[src/rtl/uart_rx_shift.sv]
// Serial-to-parallel receive stage: synchronises rx_in, finds the start bit and
// samples every frame bit at mid-bit, presenting the LSB-first frame word on completion.
module uart_rx_shift #(
    parameter int DATA_BITS  = 8,
    parameter int PARITY_EN  = 1,
    parameter int STOP_BITS  = 1,
    parameter int OVERSAMPLE = 16
) (
    input  logic                                         clk,
    input  logic                                         rst,
    input  logic                                         baud_tick,
    input  logic                                         rx_in,
    output logic [DATA_BITS+PARITY_EN+STOP_BITS:0]       data_parll,
    output logic                                         recieved_flag,
    output logic                                         busy
);

    localparam int FRAME_W = 1 + DATA_BITS + PARITY_EN + STOP_BITS;
    localparam int TICK_W  = $clog2(OVERSAMPLE);
    localparam int IDX_W   = $clog2(FRAME_W);

    localparam logic [TICK_W-1:0] TICK_MID  = TICK_W'(OVERSAMPLE / 2 - 1);
    localparam logic [TICK_W-1:0] TICK_LAST = TICK_W'(OVERSAMPLE - 1);
    localparam logic [IDX_W-1:0]  IDX_FIRST = IDX_W'(1);
    localparam logic [IDX_W-1:0]  IDX_LAST  = IDX_W'(FRAME_W - 1);

    typedef enum logic [1:0] {
        IDLE,
        START,
        SHIFT,
        WAIT_IDLE
    } state_t;

    state_t               state;
    logic                 rx_meta;
    logic                 rx_s;
    logic [TICK_W-1:0]    tick_cnt;
    logic [IDX_W-1:0]     bit_idx;
    logic [FRAME_W-1:0]   shreg;
    logic [FRAME_W-1:0]   frame_next;

    // Both synchroniser stages reset high so reset never looks like a start edge.
    always_ff @(posedge clk) begin
        if (rst) begin
            rx_meta <= 1'b1;
            rx_s    <= 1'b1;
        end else begin
            rx_meta <= rx_in;
            rx_s    <= rx_meta;
        end
    end

    // shreg with the current sample merged in at bit_idx; lets the final stop
    // bit reach data_parll on the same edge it is sampled.
    genvar gi;
    generate
        for (gi = 0; gi < FRAME_W; gi++) begin : g_merge
            assign frame_next[gi] = (bit_idx == IDX_W'(gi)) ? rx_s : shreg[gi];
        end
    endgenerate

    always_ff @(posedge clk) begin
        if (rst) begin
            state         <= IDLE;
            tick_cnt      <= '0;
            bit_idx       <= '0;
            shreg         <= '1;
            data_parll    <= '1;
            recieved_flag <= 1'b0;
            busy          <= 1'b0;
        end else begin
            recieved_flag <= 1'b0;
            case (state)
                IDLE: begin
                    if (!rx_s) begin
                        state    <= START;
                        tick_cnt <= '0;
                        busy     <= 1'b1;
                    end
                end
                START: begin
                    if (baud_tick) begin
                        if (tick_cnt == TICK_MID) begin
                            tick_cnt <= '0;
                            if (!rx_s) begin
                                shreg[0] <= 1'b0;
                                bit_idx  <= IDX_FIRST;
                                state    <= SHIFT;
                            end else begin
                                // Glitch shorter than half a bit: drop it silently.
                                state <= IDLE;
                                busy  <= 1'b0;
                            end
                        end else begin
                            tick_cnt <= tick_cnt + 1'b1;
                        end
                    end
                end
                SHIFT: begin
                    if (baud_tick) begin
                        if (tick_cnt == TICK_LAST) begin
                            tick_cnt <= '0;
                            shreg    <= frame_next;
                            if (bit_idx == IDX_LAST) begin
                                data_parll    <= frame_next;
                                recieved_flag <= 1'b1;
                                busy          <= 1'b0;
                                state         <= rx_s ? IDLE : WAIT_IDLE;
                            end else begin
                                bit_idx <= bit_idx + 1'b1;
                            end
                        end else begin
                            tick_cnt <= tick_cnt + 1'b1;
                        end
                    end
                end
                WAIT_IDLE: begin
                    // A held-low line must rise before another start is accepted.
                    if (rx_s) begin
                        state <= IDLE;
                    end
                end
                default: begin
                    state <= IDLE;
                end
            endcase
        end
    end

endmodule

[config.mk]
export PLATFORM = ihp-sg13g2
export DESIGN_NAME = uart_rx_shift
export DESIGN_NICKNAME = d
export VERILOG_FILES = /design/src/rtl/uart_rx_shift.sv
export SDC_FILE = /design/constraint.sdc
export NUM_CORES = 1
export LEC_CHECK = 0
export ABC_AREA = 1
export ABC_CLOCK_PERIOD_IN_PS = 1200
export BUFFER_PORTS_ARGS = -buffer_cell sg13g2_buf_2
export CAP_MARGIN = 20
export CORE_MARGIN = 25
export CORE_UTILIZATION = 55
export CTS_CLUSTER_DIAMETER = 80
export DETAILED_ROUTE_END_ITERATION = 12
export PLACE_DENSITY = 0.87
export SYNTH_ARGS = -nofsm -noshare
export SYNTH_HDL_FRONTEND = slang
export SYNTH_SLANG_ARGS = --single-unit
[constraint.sdc]
create_clock -name clk -period 1.2 [get_ports clk]
set_input_delay 0.12 -clock clk [delete_from_list [all_inputs] [get_ports clk]]
set_output_delay 0.12 -clock clk [all_outputs]
set_load 0.1 [all_outputs]
; Yosys cells after proc, flatten, opt, wreduce, memory -nomap -nowiden
; Cells that the tools add are included.
[totals]
register_bits = 36
in_bits = 4
out_inout_bits = 13
elab_cells = 101
[classes]
add_sub_neg = 2
n_eq_ne = 25
mux = 49
bitwise_logic = 3
reduce_logical = 12
[op_table]
columns = cell, n
row1 = 2-to-1 mux 4 bit, 11
row2 = 2-to-1 mux 1 bit, 24
row3 = "equality test 4 x 3 -> 1 bit, second input constant", 5
row4 = "inequality test 2 bit, second input constant", 10
row5 = 2-to-1 mux 2 bit, 9
row6 = "equality test 4 bit, second input constant", 4
row7 = AND reduction 7 bit, 2
row8 = one-hot mux 4 bit (3 select lines), 1
row9 = "adder 4 x 1 -> 4 bit, second input constant", 2
row10 = "equality test 4 x 2 -> 1 bit, second input constant", 2
row11 = one-hot mux 2 bit (4 select lines), 1
row12 = one-hot mux 4 bit (2 select lines), 1
row13 = AND reduction 4 bit, 2
row14 = AND reduction 8 bit, 1
row15 = AND reduction 6 bit, 1
row16 = "equality test 2 bit, second input constant", 2
row17 = "equality test 4 x 1 -> 1 bit, second input constant", 1
row18 = logical NOT 4 bit, 1
row19 = OR reduction 4 bit, 1
row20 = NOT 1 bit, 3
row21 = one-hot mux 1 bit (3 select lines), 1
row22 = AND reduction 3 bit, 1
row23 = nonzero test 3 bit, 1
row24 = "equality test 2 x 1 -> 1 bit, second input constant", 1
row25 = other kinds (3), 3

; Longest topological paths before layout
; Gate-level depths: netlist (run 1).
[logic_depth]
depth_word = 5
mapped_depth = 10
ltp_nobuf = 10

; Worst setup path before layout (run 1)
; No wires, ideal clock.
[synth_path]
kind = register -> register
from = register state[1]
to = register data_parll[7]
setup_ns = 0.127
arrival_time_ns = 0.867
required_time_ns = 1.073
setup_slack_ns = 0.206
path_stages_with_launch = 9
path_buffers = 2
period_less_slack_ns = 0.994
cell_sequence = dfrbpq_1 > nand2_2 > inv_4 > nand3_1 > buf_4 > nor2b_2 > buf_8 > a21oi_2 > o21ai_1
[synth_via]
elab_chain_len = 2
[synth_rtl]
columns = element, line
row1 = start: declaration, 34  ; state_t state;
row2 = start signal: assignment, 108  ; state <= rx_s ? IDLE : WAIT_IDLE;
row3 = equality test 2 bit, 73  ; case (state)
row4 = AND reduction 4 bit (no source line), --
row5 = end signal: assignment, 105  ; data_parll <= frame_next;
row6 = end: declaration, 13  ; output logic [DATA_BITS+PARITY_EN+STOP_BITS:0] data_parll,
; Every way passes these cells.
; A chain may end at the register's enable or synchronous reset.

; Final worst setup path (run 1)
[layout_path]
from = register state[0]
to = register tick_cnt[2]
[layout_via]
elab_chain_len = 3
elab_cells_between_ends = 9
classes_between = 5 x eq/ne / 1 x mux / 3 x reduce/logical
[layout_rtl]
columns = element, line
row1 = "equality test 2 x 1 -> 1 bit, or another cell as far along", 73
row2 = inequality test 2 bit (no source line) or nonzero test 3 bit (tied branches), --
row3 = AND reduction 4 bit (no source line), --
row4 = end signal: assignment, 95  ; tick_cnt <= tick_cnt + 1'b1;
row5 = end signal: assignment, 113  ; tick_cnt <= tick_cnt + 1'b1;
row6 = end: declaration, 37  ; logic [TICK_W-1:0] tick_cnt;
; Parallel ways exist; a longest one is shown, timed or not.

==> impl_metrics.yaml, run 1 <==
status:
  outcome: "completed"
cts:
  cts_num_sinks: 36
  cts_made_buffers: 9
  worstSkewPairLatency_ps: 220
  htreeDepth: 3
  clk_path_buf_depth: 2
  postCtsHoldBufs: 0
  cts_tree: "done"
  path_clk_slew_ps: 40
  cts-root-buf: "buf_4"
run:
  cap_violations: 0
global_route:
  grt_pass1_wl_mm: 9.331
  antenna_found_initial: 0
  track_usage_pct: 4.716
  globalRouteOverflowTotal: 0
  first_global_vias: 1695
  grt_max_degree: 9
sta:
  max_slew_margin_pct: 90.78
  drv_slew: 0
  setup_viol: 0
  hold_viol_final: 0
  fin_crit_ps: 1115
  fin_ws_ps: 84.65
  worst_pin_slew_ps: 231.1
  drv_fanout: 0
  period_share_pct: 92.95
  fin_skew_ps: 5.425
  fmax_mhz: 896.6
setup_path:
  path_delay_family: "simple AND/OR/NAND/NOR gates"
  slowest_delay_ps: 220
  crit_top_cell: "nand2_2"
  path_buf_inv: 5
  cp_slowest_cell: "dfrbpq_1"
  startpoint_type: "register"
  cp-startpoint: "state[0]$_SDFFE_PP0P_"
  cp-end-kind: "register"
  worstPathCellList: "inv_4 > nand2_2 > buf_1 > nand2_2 > nand2_2 > nand3_1 > buf_4 > buf_1 > inv_1 > nand2_1 > a21oi_1"
  critical_path_class: "register to register"
  cp_max_fo: 6
  cp.required_ps: 1290
  r2r-start: "state[0]$_SDFFE_PP0P_"
  worstPathArrival_ps: 1210
floorplanning:
  die_area_mm2: 0.01688
  row_count: 20
  start_util_pct: 58.67
  die-width_um: 129.9
  dieHeight_um: 129.9
  core_mm2: 0.005988
  nWellTaps: 0
  boundaryPins: 17
drt:
  wl_metal4_um: 135
  metal2Wirelength_mm: 3.294
  drtPass1Iterations: 4
  via_per_inst: 5.269
  num_vias: 1702
  top_layer_used: "Metal4"
  metal3_length_mm: 2.449
  wl_per_cell_um: 18.20
  routed_wirelength_mm: 5.878
  drt-initial-drc-count: 67
  drc: 0
  postRouteAntennaNets: 0
power:
  swShare_pct: 24.50
  seq_power_share_pct: 58.7
  intPower_uw: 2094
  ir_worst_vdd_v: 0.005014
  p_comb_share_pct: 20.8
  p_switching_uw: 679.4
  p_per_area_mw_per_mm2: 664.9
  leakage_uw: 0.1337
  clock_power_share_pct: 20.5
synth:
  synth_area_leaders: "dfrbpq_1, nand2_1, o21ai_1"
  syn_area_mm2: 0.003513
  synth_warnings: 1
  synth_common_cells: "nand2_1, dfrbpq_1, o21ai_1"
  avgSynthCellArea_um2: 14.52
  ys_ff_latch: 36
  syn_inst: 242
  ys_types: 25
  ys.flop_type: "dfrbpq_1"
  yosysTopAreaCell: "dfrbpq_1"
  synth_top_area_share_pct: 50.21
  seq_area_frac_synth_pct: 50.21
  synth.most_common_cell: "nand2_1"
worst_hold_path:
  hold_class: "input pin to register"
  worstHoldStart: "rx_in"
cells_and_area:
  area_growth_pct: 18.75
  layout.nets: 325
  stdcell_area_mm2: 0.004171
  antenna_cells: 0
  final_layout_size_suffix_gt1_share_pct: 16.72
  fill_cells: 291
placement:
  placed_cell_area_mm2: 0.003926
  dp_slack_ps: 30.51
  hpwl_mm: 4.534
  io_buffers: 16
  place.gp.congestion: 0.4601
==> layout by cell type, fill, tap and decap left out, drive strengths merged <==
| cell type | synthesis | layout |
|---|---|---|
| a21oi | 23 | 23 |
| and2 | 1 | 1 |
| buf | 7 | 49 |
| dfrbpq | 36 | 36 |
| inv | 29 | 33 |
| nand2 | 63 | 63 |
| nand2b | 4 | 4 |
| nand3 | 21 | 21 |
| nand3b | 2 | 2 |
| nand4 | 2 | 2 |
| nor2 | 17 | 17 |
| nor2b | 5 | 5 |
| nor3 | 5 | 5 |
| o21ai | 26 | 26 |
| tiehi | 1 | 36 |
==> sequential cells by signal (all words and copies together), names as in the netlist <==
name           flops
recieved_flag      1
bit_idx            4
rx_meta            1
tick_cnt           4
rx_s               1
busy               1
data_parll        11
state              2
shreg             11
==> cell type report <==
type,instances,area (um2),area share [%]
Sequential cell,36,1764,42.28
Multi-Input combinational cell,169,1470,35.23
Clock inverter,4,21.77,0.5220
Tie cell,36,261.3,6.264
Clock buffer,9,130.6,3.132
Inverter,29,183.3,4.393
Timing Repair Buffer,40,341.1,8.177
==> worst paths after layout <==
kind                         endpoint  slack, ps  cells past startpoint
min                rx_meta$_SDFF_PP1_         60                      2
max reg2reg  tick_cnt[2]$_SDFFE_PP0P_         80                     11
min reg2reg           rx_s$_SDFF_PP1_        260                      1
max          tick_cnt[2]$_SDFFE_PP0P_         80                     11
==> worst register-to-register path: stages, from the launching register on <==
cell and delay, ps:
dfrbpq_1 220, inv_4 50, nand2_2 60, buf_1 80
nand2_2 110, nand2_2 50, nand3_1 70, buf_4 100
buf_1 70, inv_1 30, nand2_1 60, a21oi_1 90
==> power groups by stage <==
stage	clock, uW	combinational [uW]	sequential, uW
3_5_place_dp	0	516	1650
5_1_grt	633	625	1630
6_report	568	577	1630
4_1_cts	583	517	1630
2_1_floorplan	0	368	1690
3_3_place_gp	0	500	1640
==> through the flow <==
step                hold slack (ps)  instances  utilization, %  power [uW]  setup TNS [ps]
finish                        59.78        323           69.67        2773               0
global route                  48.42        323           69.67        2891          -75.14
floorplan                     216.8        277               -        2061               0
detailed placement            257.1        300           65.58        2161               0
CTS                           47.62        313           68.12        2728               0
global placement              254.5        300           65.58        2142               0
==> what timing repair did <==
action / 4_1_cts / 5_1_grt
setup buffers: 0 / 10
endpoints found under the setup margin: 0 / 23
endpoints found under the hold margin: 0 / 0
gates resized for setup: 0 / 4
==> kinds of logic (layout without fill, tap and decap cells) <==
| family | Yosys count | count (layout) | synth area share (%) |
|---|---|---|---|
| buffers and inverters | 36 | 82 | 7.851 |
| DFF | 36 | 36 | 50.21 |
| AOI/OAI and AO/OA | 49 | 49 | 13.12 |
| other | 1 | 36 | 0.2066 |
| and+or+nand+nor | 120 | 120 | 28.62 |
==> metal layers <==
| metal | vias to the layer above | GRT usage, % |
|---|---|---|
| Metal4 | 0 | 0 |
| Metal5 | - | 0 |
| Metal1 | 939 | - |
| Metal3 | 26 | 7.391 |
| Metal2 | 737 | 11.98 |
(Power assumes the default switching activity.)
==> run 2: changes to the inputs <==
- BUFFER_PORTS_ARGS: -buffer_cell sg13g2_buf_2 -> not set
- DONT_BUFFER_PORTS: not set -> 1
- PLACE_DENSITY: 0.87 -> 0.84
==> run 2 against run 1 <==
  * Die area did not move
  * Sequential share of layout area decreased by 0.64 points
  * First-iteration DRC count up 110%
  * Critical path depth down 1
  * Clock power about the same
  * Clock skew is 1.3 ps lower
  * Combinational power up 3%
  * Fmax is 1.6% higher
  * Critical path type unchanged
  * Largest power group unchanged
==> impl_metrics.yaml, run 2 (synthesized netlist as in run 1, its figures left out) <==
global_route:
  first_global_vias: 1605
  grt_max_degree: 18
  globalRouteOverflowTotal: 0
  antenna_found_initial: 0
  grt_pass1_wl_mm: 9.662
  track_usage_pct: 4.965
sta:
  setup_viol: 0
  period_share_pct: 91.45
  fin_skew_ps: 4.079
  drv_fanout: 0
  fin_crit_ps: 1097
  fmax_mhz: 911.3
  drv_slew: 0
  worst_pin_slew_ps: 426.7
  hold_viol_final: 0
  max_slew_margin_pct: 82.98
  whs_ps: 6.354
setup_path:
  critical_path_class: "register to register"
  startpoint_type: "register"
  worstRegToRegCells: 10
  cp.required_ps: 1310
  reg2reg_to: "bit_idx[3]$_SDFFE_PP0P_"
  cp-end-kind: "register"
  worstPathArrival_ps: 1210
  r2r_setup_slack_ps: 100
  cp_max_fo: 4
  r2r-start: "bit_idx[2]$_SDFFE_PP0P_"
drt:
  wl_per_cell_um: 19.10
  metal3_length_mm: 2.569
  via_per_inst: 5.264
  drtPass1Iterations: 4
  routed_wirelength_mm: 6.285
  drc: 0
  wl_metal4_um: 226
  metal2Wirelength_mm: 3.489
  drt-initial-drc-count: 140
  postRouteAntennaNets: 0
  num_vias: 1732
cells_and_area:
  mostFrequentLayoutCell: "nand2_1"
  reg_top3: "data_parll: 11 flops, shreg: 11 flops"
  final_layout_size_suffix_gt1_share_pct: 12.16
  area_growth_pct: 20.71
  antenna_cells: 0
  final_cell_mix: "nand2_1, tiehi, dfrbpq_1, buf_1, inv_1"
  stdcell_area_mm2: 0.004240
  layout.nets: 331
worst_hold_path:
  hold_class: "input pin to register"
  worstHoldStart: "rst"
  hold_depth: 2
  whs_endpoint: "shreg[7]$_SDFFE_PP1P_"
cts:
  htreeDepth: 3
  path_clk_slew_ps: 40
  cts_made_buffers: 9
  worstSkewPairLatency_ps: 230
  cts-root-buf: "buf_4"
  clk_path_buf_depth: 2
  cts_tree: "done"
  cts_num_sinks: 36
power:
  ir_worst_vdd_v: 0.01162
  p_switching_uw: 681.2
  intPower_uw: 2110
  power_uw: 2791
  clock_power_share_pct: 20.3
  p_comb_share_pct: 21.2
  seq_power_share_pct: 58.5
  p_per_area_mw_per_mm2: 658.2
  leakage_uw: 0.1298
  swShare_pct: 24.41
placement:
  io_buffers: 0
  place.gp.congestion: 0.4588
  hpwl_mm: 4.368
  placed_cell_area_mm2: 0.003897
floorplanning:
  boundaryPins: 17
  dieHeight_um: 129.9
  row_count: 20
  nWellTaps: 0
  core_mm2: 0.005988
  die-width_um: 129.9
  die_area_mm2: 0.01688
  start_util_pct: 58.67
status:
  outcome: "completed"
run:
  cap_violations: 0
-- run 2: changes by cell type in the layout (fill, tap and decap cells not counted), sizes merged --
cell         before  now
buf              49   50
dlygate4sd3       0    5
-- run 2: worst max-delay path, cell delays in order (launching register included) --
cell	delay, ps
dfrbpq_2	200
inv_1	60
nand2_1	70
nor2_2	110
buf_2	110
buf_1	80
nand2_1	120
nand2_2	90
inv_1	50
nor2_1	60
nor2_1	50
-- run 2: timing repair --
item / 4_1_cts / 5_1_grt
resized for setup: 0 / 6
endpoints found under the setup margin: 0 / 21
hold buffers: 3 / 2
setup buffers: 0 / 13
endpoints found under the hold margin: 6 / 4
-- run 2: final cells by class --
cell class	instances	area (um2)
tie	36	261.3
clock buffer	9	130.6
clock inverter	4	21.77
sequential	36	1765
fill	296	1747
inverter	29	183.3
multi-input combinational	169	1473
timing repair buffer	46	404.6
-- run 2: through the flow --
step                worst slack [ps]  TNS (ps)  utilization, %  instances
finish                         102.6         0           70.82        329
global route                  -18.87    -22.47           70.82        329
CTS                            56.20         0           68.45        314
detailed placement             63.06         0           65.09        298
global placement               110.9         0           65.09        298
floorplan                      205.7         0               -        277
-- run 2: power groups by stage --
stage          sequential, uW  clock (uW)  combinational (uW)
3_3_place_gp             1640           0                 486
4_1_cts                  1630         574                 510
5_1_grt                  1640         615                 654
3_5_place_dp             1650           0                 498
2_1_floorplan            1690           0                 368
6_report                 1630         566                 593
-- run 2: how the worst max path moves through the flow --
| stage | depth (start not counted) | slack [ps] | from | end |
|---|---|---|---|---|
| after CTS | 8 | 60 | state[1]$_SDFFE_PP0P_ | tick_cnt[1]$_SDFFE_PP0P_ |
| final | 10 | 100 | bit_idx[2]$_SDFFE_PP0P_ | bit_idx[3]$_SDFFE_PP0P_ |
| after floorplan | 8 | 210 | state[1]$_SDFFE_PP0P_ | data_parll[7]$_SDFFE_PP1P_ |
| after global placement | 9 | 110 | state[1]$_SDFFE_PP0P_ | busy$_SDFFE_PP0P_ |
| after global routing | 7 | -20 | tick_cnt[0]$_SDFFE_PP0P_ | data_parll[2]$_SDFFE_PP1P_ |
| after detailed placement | 8 | 60 | state[1]$_SDFFE_PP0P_ | shreg[6]$_SDFFE_PP1P_ |
-- run 2: layer usage --
metal | global-route usage [%] | vias to the layer above | share of wire, %
Metal5 | 0 | - | 0
Metal4 | 0 | 0 | 3.6
Metal3 | 7.269 | 38 | 41
Metal2 | 13.28 | 746 | 56
Metal1 | - | 948 | -
==> run 3: changes to the inputs <==
==> constraint.sdc (replaced) <==
create_clock -name clk -period 1.2 [get_ports clk]
set_input_delay 0.24 -clock clk [delete_from_list [all_inputs] [get_ports clk]]
set_output_delay 0.24 -clock clk [all_outputs]
set_load 0.1 [all_outputs]
==> run 3 against run 2 <==
  * First-iteration DRC count is 24% lower
  * Sequential share of layout area up 1.4 points
  * Wire length fell by 12%
  * Clock skew increased by 1.8 ps
  * Clock-buffer cell count stayed put
  * Die area stayed put
==> impl_metrics.yaml, run 3 (synthesized netlist as in run 1, its figures left out) <==
placement:
  post-place-cells: 290
  io_buffers: 0
  place.gp.congestion: 0.4503
  hpwl_mm: 4.253
setup_path:
  cp-end-kind: "register"
  startpoint_type: "register"
  slowest_delay_ps: 200
  critical_path_class: "register to register"
  cp_max_fo: 7
  cp.required_ps: 1300
  cp_slowest_cell: "dfrbpq_1"
  worstPathCellList: "nand2_2 > nor3_2 > nand3_1 > buf_2 > inv_2 > buf_1 > a21oi_1 > o21ai_1"
  worstPathArrival_ps: 1230
global_route:
  antenna_found_initial: 0
  track_usage_pct: 4.536
  globalRouteOverflowTotal: 0
  grt_max_degree: 21
  first_global_vias: 1584
  grt_pass1_wl_mm: 8.870
sta:
  hold_viol_final: 0
  fin_skew_ps: 5.832
  fin_crit_ps: 1131
  max_slew_margin_pct: 82.12
  fmax_mhz: 884.2
  drv_fanout: 0
  whs_ps: 73.83
  setup_viol: 0
  setup_tns_ps: 0
  drv_slew: 0
  period_share_pct: 94.24
  worst_pin_slew_ps: 448.2
power:
  clock_power_share_pct: 20.5
  intPower_uw: 2088
  ir_worst_vdd_v: 0.003888
  swShare_pct: 23.57
  p_comb_share_pct: 19.7
  p_per_area_mw_per_mm2: 666.1
  leakage_uw: 0.1380
  seq_power_share_pct: 59.8
  p_switching_uw: 644.0
cts:
  path_clk_slew_ps: 40
  postCtsHoldBufs: 0
  worstSkewPairLatency_ps: 220
  clk_path_buf_depth: 2
  cts_made_buffers: 9
  cts_num_sinks: 36
  cts-root-buf: "buf_4"
  cts_tree: "done"
  htreeDepth: 3
cells_and_area:
  mostFrequentLayoutCell: "nand2_1"
  multi_input_area_mm2: 0.001470
  final_util_pct: 68.52
  final_cell_mix: "nand2_1, tiehi, dfrbpq_1"
  fill_cells: 297
  antenna_cells: 0
  reg_top3: "data_parll: 11 flops, shreg: 11 flops"
  layout.nets: 311
  final_layout_size_suffix_gt1_share_pct: 15.53
  seqCellArea_mm2: 0.001765
  area_growth_pct: 16.79
  stdcell_count: 309
drt:
  metal3_length_mm: 2.370
  metal2Wirelength_mm: 3.003
  drc: 0
  postRouteAntennaNets: 0
  drt-initial-drc-count: 106
  drtPass1Iterations: 4
  wl_per_cell_um: 17.91
  wl_metal4_um: 159
  num_vias: 1654
  top_layer_used: "Metal4"
  routed_wirelength_mm: 5.533
  via_per_inst: 5.353
floorplanning:
  nWellTaps: 0
  dieHeight_um: 129.9
  row_count: 20
  boundaryPins: 17
  core_mm2: 0.005988
  die_area_mm2: 0.01688
  die-width_um: 129.9
  start_util_pct: 58.67
status:
  outcome: "completed"
run:
  cap_violations: 0
worst_hold_path:
  hold_class: "input pin to register"
==> run 3: changes by cell type in the layout (fill, tap and decap cells not counted) <==
| cell | change |
|---|---|
| dlygate4sd3_1 | -5 |
| nor2_1 | +1 |
| nor2_2 | -1 |
| buf_1 | -24 |
| buf_4 | +2 |
| buf_2 | +5 |
| buf_8 | +2 |
==> run 3: worst paths after layout <==
check | cells after the start | end | slack (ps) | start
min reg2reg | 1 | rx_s$_SDFF_PP1_ | 270 | rx_meta$_SDFF_PP1_
max reg2reg | 8 | shreg[9]$_SDFFE_PP1P_ | 70 | tick_cnt[1]$_SDFFE_PP0P_
max | 8 | shreg[9]$_SDFFE_PP1P_ | 70 | tick_cnt[1]$_SDFFE_PP0P_
min | 1 | tick_cnt[1]$_SDFFE_PP0P_ | 70 | rst
==> run 3: metal layers <==
layer / up-vias / track usage [%]
Metal1: 911 / -
Metal2: 706 / 11.38
Metal3: 37 / 7.228
Metal4: 0 / 0
Metal5: - / 0
==> run 3: cell type report <==
cell class / count / area share [%]
Clock buffer: 9 / 3.184
Clock inverter: 4 / 0.5307
Inverter: 29 / 4.467
Multi-Input combinational cell: 169 / 35.82
Sequential cell: 36 / 43.03
Tie cell: 36 / 6.369
Timing Repair Buffer: 26 / 6.590
==> run 3: what timing repair did <==
item	CTS	global route
setup buffers	0	6
gates resized for setup	0	6
setup endpoints to repair	0	15
==> run 3: metrics by stage <==
stage | worst slack (ps) | total power [uW] | instance area [um2]
finish | 69.07 | 2732 | 4102
global route | -11.64 | 2864 | 4102
CTS | 74.95 | 2715 | 4023
detailed placement | 91.18 | 2155 | 3870
global placement | 122.3 | 2142 | 3870
floorplan | 205.7 | 2061 | 3767
==> run 3: power by group through the flow <==
stage	logic, uW	registers [uW]	clock network [uW]
after floorplan	368	1690	0
after global placement	497	1650	0
after detailed placement	506	1650	0
after CTS	507	1630	576
after global routing	604	1640	622
final	538	1630	561
==> run 3: critical path: cells and delay by family (launching register included) <==
family / cells / cell delay (ps)
buffers and inverters: 3 / 320
DFF: 1 / 200
AOI/OAI and AO/OA: 2 / 130
and+or+nand+nor: 3 / 360
